## src/rtl/pipeline_ctrl_pkg.sv

```systemverilog
// Shared definitions for the pipeline sequencer: FSM state encodings and
// ID/EX mem-field layout.
package pipeline_ctrl_pkg;

  typedef enum logic [1:0] {
    ST_RUN  = 2'd0,
    ST_HALT = 2'd1,
    ST_STEP = 2'd2
  } ctrl_state_e;

  // Bit position of MemRead inside the ID/EX mem control field
  localparam int unsigned IDEX_MEM_MEMREAD_BIT = 1;

endpackage

```

## src/rtl/pipeline_ctrl_hazard_detect.sv

```systemverilog
// Load-use hazard compare: the load in ID/EX writes a register that the
// instruction in ID reads.
module hazard_detect
  import pipeline_ctrl_pkg::*;
(
  input  logic [4:0] ifid_rs,
  input  logic [4:0] ifid_rt,
  input  logic       ifid_uses_rt,
  input  logic [4:0] idex_rt,
  input  logic       idex_memread,
  output logic       load_use
);

  logic rs_match;
  logic rt_match;

  always_comb begin
    rs_match = (idex_rt == ifid_rs);
    rt_match = ifid_uses_rt & (idex_rt == ifid_rt);
    // $0 is never a real destination, so a load into it cannot hazard
    load_use = idex_memread & (idex_rt != 5'd0) & (rs_match | rt_match);
  end

endmodule

```

## src/rtl/pipeline_ctrl.sv

```systemverilog
// Pipeline register / PC sequencer with load-use stall, branch flush and
// debug HALT/STEP/RUN. Optional perf counters under PIPE_CTRL_PERF_EN.
module pipeline_ctrl
  import pipeline_ctrl_pkg::*;
#(
  parameter int unsigned LOAD_STALL_CYCLES = 1,
  parameter bit          START_HALTED      = 1'b0
) (
  input  logic        i_clock,
  input  logic        i_reset,
  input  logic [4:0]  i_ifid_rs,
  input  logic [4:0]  i_ifid_rt,
  input  logic        i_ifid_uses_rt,
  input  logic [4:0]  i_idex_rt,
  input  logic        i_idex_memread,
  input  logic        i_branch_taken,
  input  logic        i_halt_instr,
  input  logic        i_dbg_halt,
  input  logic        i_dbg_step,
  input  logic        i_dbg_run,
  output logic        o_pc_write,
  output logic        o_ifid_write,
  output logic        o_ifid_flush,
  output logic        o_idex_write,
  output logic        o_idex_bubble,
  output logic        o_exmem_write,
  output logic        o_memwb_write,
  output logic        o_halted,
  output logic [31:0] o_stall_count,
  output logic [31:0] o_flush_count,
  output logic [31:0] o_cycle_count
);

  localparam int unsigned     STALL_W      = $clog2(LOAD_STALL_CYCLES + 1);
  localparam logic [STALL_W-1:0] STALL_RELOAD = STALL_W'(LOAD_STALL_CYCLES - 1);
  localparam ctrl_state_e     RESET_STATE  = START_HALTED ? ST_HALT : ST_RUN;

  ctrl_state_e        state, state_nxt;
  logic [STALL_W-1:0] stall_cnt, stall_cnt_nxt;
  logic               load_use;
  logic               tick;
  logic               flush;
  logic               stall;

  hazard_detect u_hazard (
    .ifid_rs      (i_ifid_rs),
    .ifid_rt      (i_ifid_rt),
    .ifid_uses_rt (i_ifid_uses_rt),
    .idex_rt      (i_idex_rt),
    .idex_memread (i_idex_memread),
    .load_use     (load_use)
  );

  always_ff @(posedge i_clock or posedge i_reset) begin
    if (i_reset) begin
      state     <= RESET_STATE;
      stall_cnt <= '0;
    end else begin
      state     <= state_nxt;
      stall_cnt <= stall_cnt_nxt;
    end
  end

  always_comb begin
    state_nxt = state;
    unique case (state)
      ST_RUN:  if (i_dbg_halt || i_halt_instr) state_nxt = ST_HALT;
      ST_HALT: begin
        if (i_dbg_halt)      state_nxt = ST_HALT;
        else if (i_dbg_step) state_nxt = ST_STEP;
        else if (i_dbg_run)  state_nxt = ST_RUN;
      end
      ST_STEP: state_nxt = ST_HALT;
      default: state_nxt = RESET_STATE;
    endcase
  end

  // Stall counter holds the remaining extra stall cycles and is frozen in
  // HALT, so a stall interrupted by a debug halt resumes on STEP/RUN.
  always_comb begin
    tick          = (state != ST_HALT);
    flush         = tick & i_branch_taken;
    stall         = tick & ~flush & ((stall_cnt != '0) | load_use);
    stall_cnt_nxt = stall_cnt;
    if (tick) begin
      if (flush)                  stall_cnt_nxt = '0;
      else if (stall_cnt != '0)   stall_cnt_nxt = stall_cnt - 1'b1;
      else if (load_use)          stall_cnt_nxt = STALL_RELOAD;
    end
  end

  assign o_pc_write    = tick & ~stall;
  assign o_ifid_write  = tick & ~stall;
  assign o_ifid_flush  = flush;
  assign o_idex_bubble = tick & (stall | flush);
  assign o_idex_write  = tick;
  assign o_exmem_write = tick;
  assign o_memwb_write = tick;
  assign o_halted      = ~tick;

`ifdef PIPE_CTRL_PERF_EN
  logic [31:0] stall_q, flush_q, cycle_q;

  always_ff @(posedge i_clock or posedge i_reset) begin
    if (i_reset) begin
      stall_q <= '0;
      flush_q <= '0;
      cycle_q <= '0;
    end else begin
      if (tick)  cycle_q <= cycle_q + 32'd1;
      if (stall) stall_q <= stall_q + 32'd1;
      if (flush) flush_q <= flush_q + 32'd1;
    end
  end

  assign o_stall_count = stall_q;
  assign o_flush_count = flush_q;
  assign o_cycle_count = cycle_q;
`else
  assign o_stall_count = '0;
  assign o_flush_count = '0;
  assign o_cycle_count = '0;
`endif

endmodule

```

## config.mk

```make
export PLATFORM = ihp-sg13g2
export DESIGN_NAME = pipeline_ctrl
export DESIGN_NICKNAME = d
export VERILOG_FILES = /design/src/rtl/pipeline_ctrl_pkg.sv /design/src/rtl/pipeline_ctrl_hazard_detect.sv /design/src/rtl/pipeline_ctrl.sv
export SDC_FILE = /design/constraint.sdc
export NUM_CORES = 1
export LEC_CHECK = 0
export ABC_CLOCK_PERIOD_IN_PS = 1700
export BUFFER_PORTS_ARGS = -buffer_cell sg13g2_buf_2
export CAP_MARGIN = 20
export CORE_AREA = 20 20 83 86
export DETAILED_ROUTE_END_ITERATION = 12
export DIE_AREA = 0 0 103 106
export MAX_ROUTING_LAYER = Metal4
export PLACE_DENSITY = 0.88
export SYNTH_ARGS = -nofsm -noshare
export SYNTH_HDL_FRONTEND = slang
export SYNTH_HIERARCHICAL = 1
export SYNTH_SLANG_ARGS = --single-unit
```

## constraint.sdc

```tcl
create_clock -name i_clock -period 1.7 [get_ports i_clock]
set_input_delay 0.425 -clock i_clock [delete_from_list [all_inputs] [get_ports i_clock]]
set_output_delay 0.425 -clock i_clock [all_outputs]
set_load 0.1 [all_outputs]
```

==> metrics.md, run 1 <==
| Metric | Value |
|---|---|
| GRT Total Usage | `under 10%` |
| Max FFs per register | `2` |
| Metal3 Track Usage GR | `slightly below 8%` |
| First-pass GRT wire length | `between 5000 and 6000 um` |
| Initial core utilization | `31.25%` |
| Ant. Diodes | `0` |
| CTS tree | `built` |
| Final period util | `between 90% and 100%` |
| Die area | `approximately 11000 um^2` |
| Clock skew | `roughly 0.90 ps` |
| Clock Pin Slew Worst Setup and Hold Paths | `approximately 20 ps` |
| Non-filler cells, final | `approximately 160` |
| R2R setup slack | `~1100 ps` |
| Slowest stage delay, CP | `~190 ps` |
| Busiest grt layer | `Metal2` |
| Largest net degree at the start of global routing | `6` |
| CTS Sinks | `2` |
| CP Max Fanout | `2` |
| Later-pin clock latency in the skew report | `between 100 and 150 ps` |
| Setup ws final | `between 20 and 25 ps` |
| Worst Hold Path EP | `state[0]$_DFFE_PP0P_` |
| PwrDens | `about 480 nW/um^2` |
| Die Y | `106 um` |
| Sequential Area | `roughly 98 um^2` |
| Iter 0 DRT Violations | `12` |
| Post-CTS Hold Buffers | `0` |
| Setup crit end kind | `output port` |
| Metal3 routed wirelength | `about 1900 um` |
| Status | `complete, no violations` |
| Final instance area | `approximately 1700 um^2` |
| Fin. max-slew vios | `0` |
| Largest family of logic cells by synthesized area | `buffers and inverters` |
| Drt wl/cell | `26.92 um` |
| Top reg by flops | `state` |
| Antenna-violating nets left | `0` |
| Yosys warning count | `4` |
| Lkg Pwr | `~140 nW` |
| Hold path depth | `1` |
| Initial antenna violation count | `0` |
| Mapped Area | `between 1000 and 1500 um^2` |
| Worst Hold Class | `reg2reg` |
| RePlAce Congestion | `0.7744` |
| Htree depth | `1` |
| Detailed Place HPWL | `roughly 4200 um` |
| PortBufs | `31` |
| Fin Hold WS | `320.6 ps` |
| Share of layout cells above drive strength 1 | `between 20% and 30%` |
| Fill count | `approximately 250` |
| Worst VDD drop | `approximately 0.0018 V` |
| Final Power | `between 0.0008 and 0.0009 W` |
| Vias in the first global route | `around 570` |
| Slowest CP cell | `or4_2` |
| Setup crit start kind | `input pin` |
| Seq/Total Area, Yosys | `under 10%` |
| Crit-path cells | `buf_8 > buf_8 > or4_2 > o21ai_1 > a21oi_2 > a21oi_2 > buf_16` |
| Nets@finish | `190` |
| Root Driver | `buf_2` |
| Routed length on Metal4 | `around 3 um` |
| Final Hold Fails | `0` |
| Footprint of the multi-input gates | `around 350 um^2` |
| Metal2 WL | `~2500 um` |
| Endpoints failing setup | `0` |
| Most common cell after layout, fill and taps aside | `tielo` |
| Vias/cell | `between 2 and 3` |
| Max Cap Viol | `0` |
| Residual DRC | `0` |
| Synth-to-layout area growth | `45.69%` |
| Most frequent cells in the layout | `tielo (96), buf_2 (27), xor2_1 (7)` |
| Placed Area | `about 1600 um^2` |
| Die Width | `103 um` |
| Setup Crit Path Kind | `in2out` |
| Unrepaired setup endpoints after global routing | `yes` |
| Arrival time at the worst endpoint | `between 1000 and 1500 ps` |
| Mapped Cells | `approximately 130` |
| Slew margin rel. | `between 90% and 100%` |
| Top-Level Pins | `between 100 and 150` |
| Place WS | `-8.307 ps` |
| Max-fanout violation count | `0` |
| CP required | `around 1300 ps` |
| Simple-gate share of the synthesized area | `about 11%` |
| Metal2 Use GR | `14.07%` |
| Drt first pass iters | `4` |
| Via count | `roughly 490` |
| Fmax | `about 0.6 GHz` |
| Core area | `3774 um^2` |
| R2R Path Start | `state[0]$_DFFE_PP0P_` |
| XOR/XNOR Fraction of Synth Area | `12.31%` |
| Global Route Metal4 Usage | `0%` |
| Yosys cell types | `20` |
| Final min period | `approximately 1700 ps` |
| Compound-gate portion of the synthesized area | `under 10%` |
| Post-Route WL | `4415 um` |
| Gr ovfl total | `0` |
| Clock tree buffer depth | `2` |
| Register-to-Register Path Depth | `3` |
| Number of CTS-inserted buffers | `3` |
| # rows | `16` |
| Post-synthesis register bit count | `2` |
| Worst hold start | `state[0]$_DFFE_PP0P_` |
| Largest registers | `state x2` |
| Inst Count DP | `~160` |
| Post-synthesis mux area share | `0%` |
| Avg Cell Area, Syn | `a little under 9 um^2` |
| Tightest Pin Transition | `~220 ps` |
| RR Endpoint | `state[1]$_DFFE_PP0P_` |
| Well-tap cell count | `0` |
[stage by stage]
| stage | TNS [ps] | utilization (%) |
|---|---|---|
| final | 0 | 45.53 |
| after global routing | -15.40 | 45.53 |
| after CTS | 0 | 42.16 |
| after detailed placement | -23.88 | 41.30 |
| after global placement | -17.34 | 41.30 |
| after floorplan | -357.8 | - |
[cell usage after synthesis]
cell type  instances  area share (%)
buf_1             99              61
xor2_1             7             8.6
inv_1              4             1.8
a21oi_1            3             2.3
xnor2_1            3             3.7
dfrbpq_1           2             8.3
nand3_1            2             1.5
a221oi_1           1             1.2
inv_2              1            0.62
nor2_1             1            0.62
nor2b_1            1            0.77
nor2b_2            1             1.1
nor3_1             1            0.77
nor3_2             1             1.4
nor4_1             1            0.92
nor4_2             1             1.8
o21ai_1            1            0.77
or2_1              1            0.77
or4_2              1             1.4
tielo              1            0.62
[how the worst max path moves through the flow]
stage | startpoint | to | slack, ps
final | i_idex_rt[0] | o_ifid_write | 20
after CTS | i_idex_rt[0] | o_ifid_write | 10
after global routing | i_idex_rt[1] | o_ifid_write | -8
after global placement | i_idex_rt[2] | o_ifid_write | -8
after detailed placement | i_idex_rt[2] | o_ifid_write | -8
after floorplan | i_idex_rt[4] | o_pc_write | -220
[cell families (layout without fill, tap and decap cells)]
group,Yosys count,in the layout
buffers and inverters,104,40
other,1,96
flip-flops,2,2
AO/OA/AOI/OAI,5,5
AND/OR/NAND/NOR,11,11
XOR/XNOR,10,10
[power by group]
| group | internal, W | switching, W |
|---|---|---|
| combinational | 0.000109 | 0.000599 |
| sequential | 0.0000711 | 0.00000337 |
| clock | 0.0000342 | 0.0000170 |
[area by class of cell]
type	instances	area share (%)
tie cells	96	40.55
repair buffers	32	29.99
multi-input cells	26	20.38
flip-flops and latches	2	5.702
inverters	5	1.795
clock buffers	3	1.584
[critical path, delay by kind of cell]
kind	cells	cell delay [ps]
buf+inv	3	270
compound gates	3	370
simple gates	1	190
[layer usage]
| layer | share of wire, % | up-vias |
|---|---|---|
| Metal1 | - | 279 |
| Metal2 | 57 | 206 |
| Metal3 | 43 | 4 |
| Metal4 | 0.068 | 0 |
| Metal5 | 0 | - |
[repair_timing]
action,CTS,global route
setup buffers,0,0
setup endpoints to repair,3,3
pin swaps,1,12
resized for setup,1,10
Power figures use the tool's default switching activity.
==> run 2: changes to the inputs <==
--- a/config.mk
+++ b/config.mk
@@ -9,6 +9,7 @@
 export BUFFER_PORTS_ARGS = -buffer_cell sg13g2_buf_2
 export CAP_MARGIN = 20
 export CORE_AREA = 20 20 83 86
+export CTS_BUF_LIST = sg13g2_buf_16
 export DETAILED_ROUTE_END_ITERATION = 12
 export DIE_AREA = 0 0 103 106
 export MAX_ROUTING_LAYER = Metal4
==> metrics.md, run 2 (synthesis gave the netlist of run 1 again) <==
| Metric | Value |
|---|---|
| Status | `complete, no violations` |
| Tightest Pin Transition | `~220 ps` |
| Worst VDD drop | `about 0.0018 V` |
| Clock tree buffer depth | `2` |
| Detailed Place HPWL | `4159 um` |
| Later-pin clock latency in the skew report | `roughly 110 ps` |
| Metal2 WL | `about 2600 um` |
| Placed Area | `between 1500 and 2000 um^2` |
| Setup Crit Path Kind | `in2out` |
| Root Driver | `buf_16` |
| Max Cap Viol | `0` |
| Unrepaired setup endpoints after global routing | `yes` |
| Metal2 Use GR | `about 14%` |
| Well-tap cell count | `0` |
| Worst Hold Class | `reg2reg` |
| Number of CTS-inserted buffers | `3` |
| First-pass GRT wire length | `5616 um` |
| Lkg Pwr | `134.3 nW` |
| CP required | `1270 ps` |
| Final period util | `98.56%` |
| Nets@finish | `190` |
| Top reg by flops | `state` |
| Htree depth | `1` |
| Die Width | `approximately 100 um` |
| Slew margin rel. | `between 90% and 100%` |
| Top-Level Pins | `128` |
| Routed length on Metal4 | `around 3 um` |
| Most frequent cells in the layout | `tielo (96), buf_2 (24), buf_16 (8)` |
| PwrDens | `between 500 and 600 nW/um^2` |
| Ant. Diodes | `0` |
| Vias in the first global route | `570` |
| Non-filler cells, final | `around 160` |
| Drt wl/cell | `~27 um` |
| Number of buffers added for setup after CTS | `0` |
| Fmax | `0.5968 GHz` |
| Initial antenna violation count | `0` |
| Die Y | `about 110 um` |
| PortBufs | `31` |
| CP Max Fanout | `2` |
| Global Route Metal4 Usage | `0%` |
| RePlAce Congestion | `approximately 0.77` |
| Final min period | `approximately 1700 ps` |
| Die area | `between 10000 and 15000 um^2` |
| Vias/cell | `between 3 and 4` |
| Setup crit start kind | `input pin` |
| # rows | `16` |
| Final Power | `0.001079 W` |
| Final Hold Fails | `0` |
| CTS tree | `built` |
| Iter 0 DRT Violations | `22` |
| Initial core utilization | `a little under a third` |
| GRT Total Usage | `under 10%` |
| Setup crit end kind | `output port` |
| Largest registers | `state x2` |
| Largest net degree at the start of global routing | `6` |
| Inst Count DP | `161` |
| Clock Pin Slew Worst Setup and Hold Paths | `~20 ps` |
| Max-fanout violation count | `0` |
| Endpoints failing setup | `0` |
| Share of layout cells above drive strength 1 | `a little over a quarter` |
| Busiest grt layer | `Metal2` |
| CTS Sinks | `2` |
| Metal3 routed wirelength | `between 1500 and 2000 um` |
| Final instance area | `1827 um^2` |
| Fin. max-slew vios | `0` |
| Gr ovfl total | `0` |
| Core area | `3774 um^2` |
| Clock skew | `roughly 0.35 ps` |
| Via count | `497` |
| Post-Route WL | `~4500 um` |
| Post-CTS Hold Buffers | `0` |
| Antenna-violating nets left | `0` |
| Max FFs per register | `2` |
| Drt first pass iters | `4` |
| Most common cell after layout, fill and taps aside | `tielo` |
| Arrival time at the worst endpoint | `roughly 1300 ps` |
| Metal3 Track Usage GR | `7.867%` |
| Synth-to-layout area growth | `54.92%` |
| Residual DRC | `0` |
## run 2: area by class of cell
cell class / instances / area (um^2)
Clock buffer: 3 / 136.1
Fill cell: 235 / 1947
Inverter: 5 / 30.84
Multi-Input combinational cell: 26 / 350.2
Sequential cell: 2 / 97.98
Tie cell: 96 / 696.7
Timing Repair Buffer: 32 / 515.3
## run 2: final timing paths
kind	end	startpoint	slack [ps]	cells after the start
setup / recovery	o_ifid_write	i_idex_rt[0]	20	7
hold / removal	state[0]$_DFFE_PP0P_	state[0]$_DFFE_PP0P_	330	1
setup reg to reg	state[1]$_DFFE_PP0P_	state[0]$_DFFE_PP0P_	1030	3
hold reg to reg	state[0]$_DFFE_PP0P_	state[0]$_DFFE_PP0P_	330	1
max in group asynchronous	state[1]$_DFFE_PP0P_	i_reset	1150	2
min in group asynchronous	state[0]$_DFFE_PP0P_	i_reset	530	2
## run 2: power by group
group	switching, W	internal (W)	total [W]
logic	0.000600	0.000109	0.000708
clock network	0.0000400	0.000255	0.000295
registers	0.00000396	0.0000712	0.0000751
## run 2: timing repair
item | CTS | global route
pin swaps | 1 | 12
gates resized for setup | 1 | 10
endpoints found under the setup margin | 3 | 3
endpoints found under the hold margin | 0 | 0
## run 2: routing by layer
metal | share of wire [%] | up-vias
Metal1 | - | 279
Metal2 | 57 | 214
Metal3 | 43 | 4
Metal4 | 0.067 | 0
Metal5 | 0 | -
## run 2: critical path, cell delays in order
cell     delay, ps
buf_8           60
buf_8           70
or4_2          190
o21ai_1        120
a21oi_2         60
a21oi_2        170
buf_16         140
## run 2: through the flow
stage | util, % | hold WS, ps | setup TNS [ps] | worst slack, ps
finish | 48.41 | 331.0 | 0 | 24.45
global route | 48.41 | 343.1 | -15.19 | -7.844
CTS | 45.05 | 321.7 | 0 | 12.66
detailed placement | 41.30 | 316.2 | -23.88 | -8.307
global placement | 41.30 | 311.3 | -17.34 | -7.520
floorplan | - | 290.2 | -357.8 | -221.9
==> run 3: changes to the inputs <==
--- a/config.mk
+++ b/config.mk
@@ -5,13 +5,13 @@
 export SDC_FILE = /design/constraint.sdc
 export NUM_CORES = 1
 export LEC_CHECK = 0
-export ABC_CLOCK_PERIOD_IN_PS = 1700
+export ABC_CLOCK_PERIOD_IN_PS = 1730
 export BUFFER_PORTS_ARGS = -buffer_cell sg13g2_buf_2
 export CAP_MARGIN = 20
-export CORE_AREA = 20 20 83 86
+export CORE_MARGIN = 20
+export CORE_UTILIZATION = 30
 export CTS_BUF_LIST = sg13g2_buf_16
 export DETAILED_ROUTE_END_ITERATION = 12
-export DIE_AREA = 0 0 103 106
 export MAX_ROUTING_LAYER = Metal4
 export PLACE_DENSITY = 0.88
 export SYNTH_ARGS = -nofsm -noshare
==> constraint.sdc (replaced) <==
create_clock -name i_clock -period 1.73 [get_ports i_clock]
set_input_delay 0.4325 -clock i_clock [delete_from_list [all_inputs] [get_ports i_clock]]
set_output_delay 0.4325 -clock i_clock [all_outputs]
set_load 0.1 [all_outputs]
==> metrics.md, run 3 (synthesis gave the netlist of run 1 again) <==
| Metric | Value |
|---|---|
| Status | `complete, no violations` |
| CP Max Fanout | `3` |
| Slowest stage delay, CP | `130 ps` |
| Largest net degree at the start of global routing | `6` |
| Global Route Metal4 Usage | `0%` |
| Ant. Diodes | `0` |
| Post-Route Setup TNS | `0 ps` |
| Crit-path cells | `buf_2 > xor2_1 > nor3_2 > nand3_1 > a21oi_2 > a21oi_2 > buf_8 > buf_16` |
| Gr ovfl total | `0` |
| CP required | `between 1000 and 1500 ps` |
| Setup crit end kind | `output port` |
| Clock Pin Slew Worst Setup and Hold Paths | `20 ps` |
| Max Cap Viol | `0` |
| Root Driver | `buf_16` |
| RePlAce Congestion | `between 0.7 and 0.8` |
| Placed Area | `around 1600 um^2` |
| Largest registers | `state x2` |
| Drt wl/cell | `around 26 um` |
| PwrDens | `610.2 nW/um^2` |
| Share of layout cells above drive strength 1 | `a little over a quarter` |
| Synth-to-layout area growth | `46.92%` |
| Setup ws final | `approximately 34 ps` |
| Crit path depth | `8` |
| Metal2 Use GR | `between 10 and 15%` |
| Slowest CP cell | `nand3_1` |
| Worst VDD drop | `about 0.0016 V` |
| Most common cell after layout, fill and taps aside | `tielo` |
| Endpoints failing setup | `0` |
| Drt first pass iters | `2` |
| Iter 0 DRT Violations | `7` |
| Slew margin rel. | `approximately 91%` |
| Clock tree buffer depth | `2` |
| Final min period | `1696 ps` |
| Fin Hold WS | `approximately 320 ps` |
| Post-CTS Hold Buffers | `0` |
| Final Util | `about half` |
| Residual DRC | `0` |
| Final period util | `between 90 and 100%` |
| Largest delay share family, worst path | `buffers and inverters` |
| Initial core utilization | `about a third` |
| Via count | `480` |
| Die Width | `102.7 um` |
| CTS Sinks | `2` |
| Worst path most repeated cell | `a21oi_2` |
| Htree depth | `1` |
| GRT Total Usage | `~7.5%` |
| Well-tap cell count | `0` |
| Vias in the first global route | `566` |
| R2R setup slack | `1080 ps` |
| Metal3 Track Usage GR | `7.491%` |
| Detailed Place HPWL | `between 4000 and 5000 um` |
| Buffers and inverters on the worst path | `3` |
| Post-Route WL | `4356 um` |
| Final instance area | `1733 um^2` |
| Vias/cell | `a little under 3` |
| Die Y | `102.7 um` |
| Register-to-Register Path Depth | `3` |
| Clock skew | `around 0.17 ps` |
| Nets@finish | `roughly 190` |
| Setup Crit Path Kind | `in2out` |
| Worst Hold Class | `reg2reg` |
| Core area | `3538 um^2` |
| CTS tree | `built` |
| Max FFs per register | `2` |
| Later-pin clock latency in the skew report | `roughly 110 ps` |
| Final Hold Fails | `0` |
| Die area | `between 10000 and 15000 um^2` |
| Place WS | `between 9 and 10 ps` |
| Busiest grt layer | `Metal2` |
| Hold path depth | `1` |
| Antenna-violating nets left | `0` |
| Top-Level Pins | `between 100 and 150` |
| # rows | `15` |
| Tightest Pin Transition | `about 220 ps` |
| Number of CTS-inserted buffers | `3` |
| Initial antenna violation count | `0` |
| First-pass GRT wire length | `approximately 5600 um` |
| Fmax | `between 0.5 and 0.6 GHz` |
| Most frequent cells in the layout | `tielo (96), buf_2 (28), xor2_1 (7)` |
| Arrival time at the worst endpoint | `about 1300 ps` |
| Max-fanout violation count | `0` |
| Setup crit start kind | `input pin` |
| Fin. max-slew vios | `0` |
| Lkg Pwr | `124.3 nW` |
| PortBufs | `31` |
| Top reg by flops | `state` |
## run 3: cell count changes in the layout (fill, tap and decap cells not counted)
cell / delta
buf_1: +1
buf_16: -2
buf_2: +4
buf_8: -2
## run 3: layer usage
metal	wire length, um	vias up
Metal5	0	-
Metal4	0	0
Metal3	1703	0
Metal2	2653	198
Metal1	-	282
## run 3: report_power, final
group | internal, W | switching [W] | total [W]
Sequential | 0.0000699 | 0.00000332 | 0.0000733
Combinational | 0.000104 | 0.000591 | 0.000695
Clock | 0.000251 | 0.0000383 | 0.000289
Total | 0.000425 | 0.000632 | 0.00106
## run 3: worst paths after layout
path,startpoint,to
min in group asynchronous,i_reset,state[1]$_DFFE_PP0P_
max reg2reg,state[0]$_DFFE_PP0P_,state[1]$_DFFE_PP0P_
max in group asynchronous,i_reset,state[0]$_DFFE_PP0P_
min reg2reg,state[1]$_DFFE_PP0P_,state[0]$_DFFE_PP0P_
min,state[1]$_DFFE_PP0P_,state[0]$_DFFE_PP0P_
max,i_idex_rt[1],o_pc_write
## run 3: area by class of cell
cell class	count	area [um^2]
Fill cell	212	1805
Multi-Input combinational cell	26	350.2
Tie cell	96	696.7
Sequential cell	2	97.98
Inverter	5	30.84
Clock buffer	3	136.1
Timing Repair Buffer	33	420.9
## run 3: what timing repair did
action,in CTS,in global routing
setup endpoints to repair,0,3
setup buffers,0,1
gates resized for setup,0,3
## run 3: stage by stage
stage / cells / power (W)
global route: 165 / 0.001081
global placement: 161 / 0.0007397
detailed placement: 161 / 0.0007416
floorplan: 228 / 0.0006848
CTS: 164 / 0.001032
finish: 165 / 0.001057
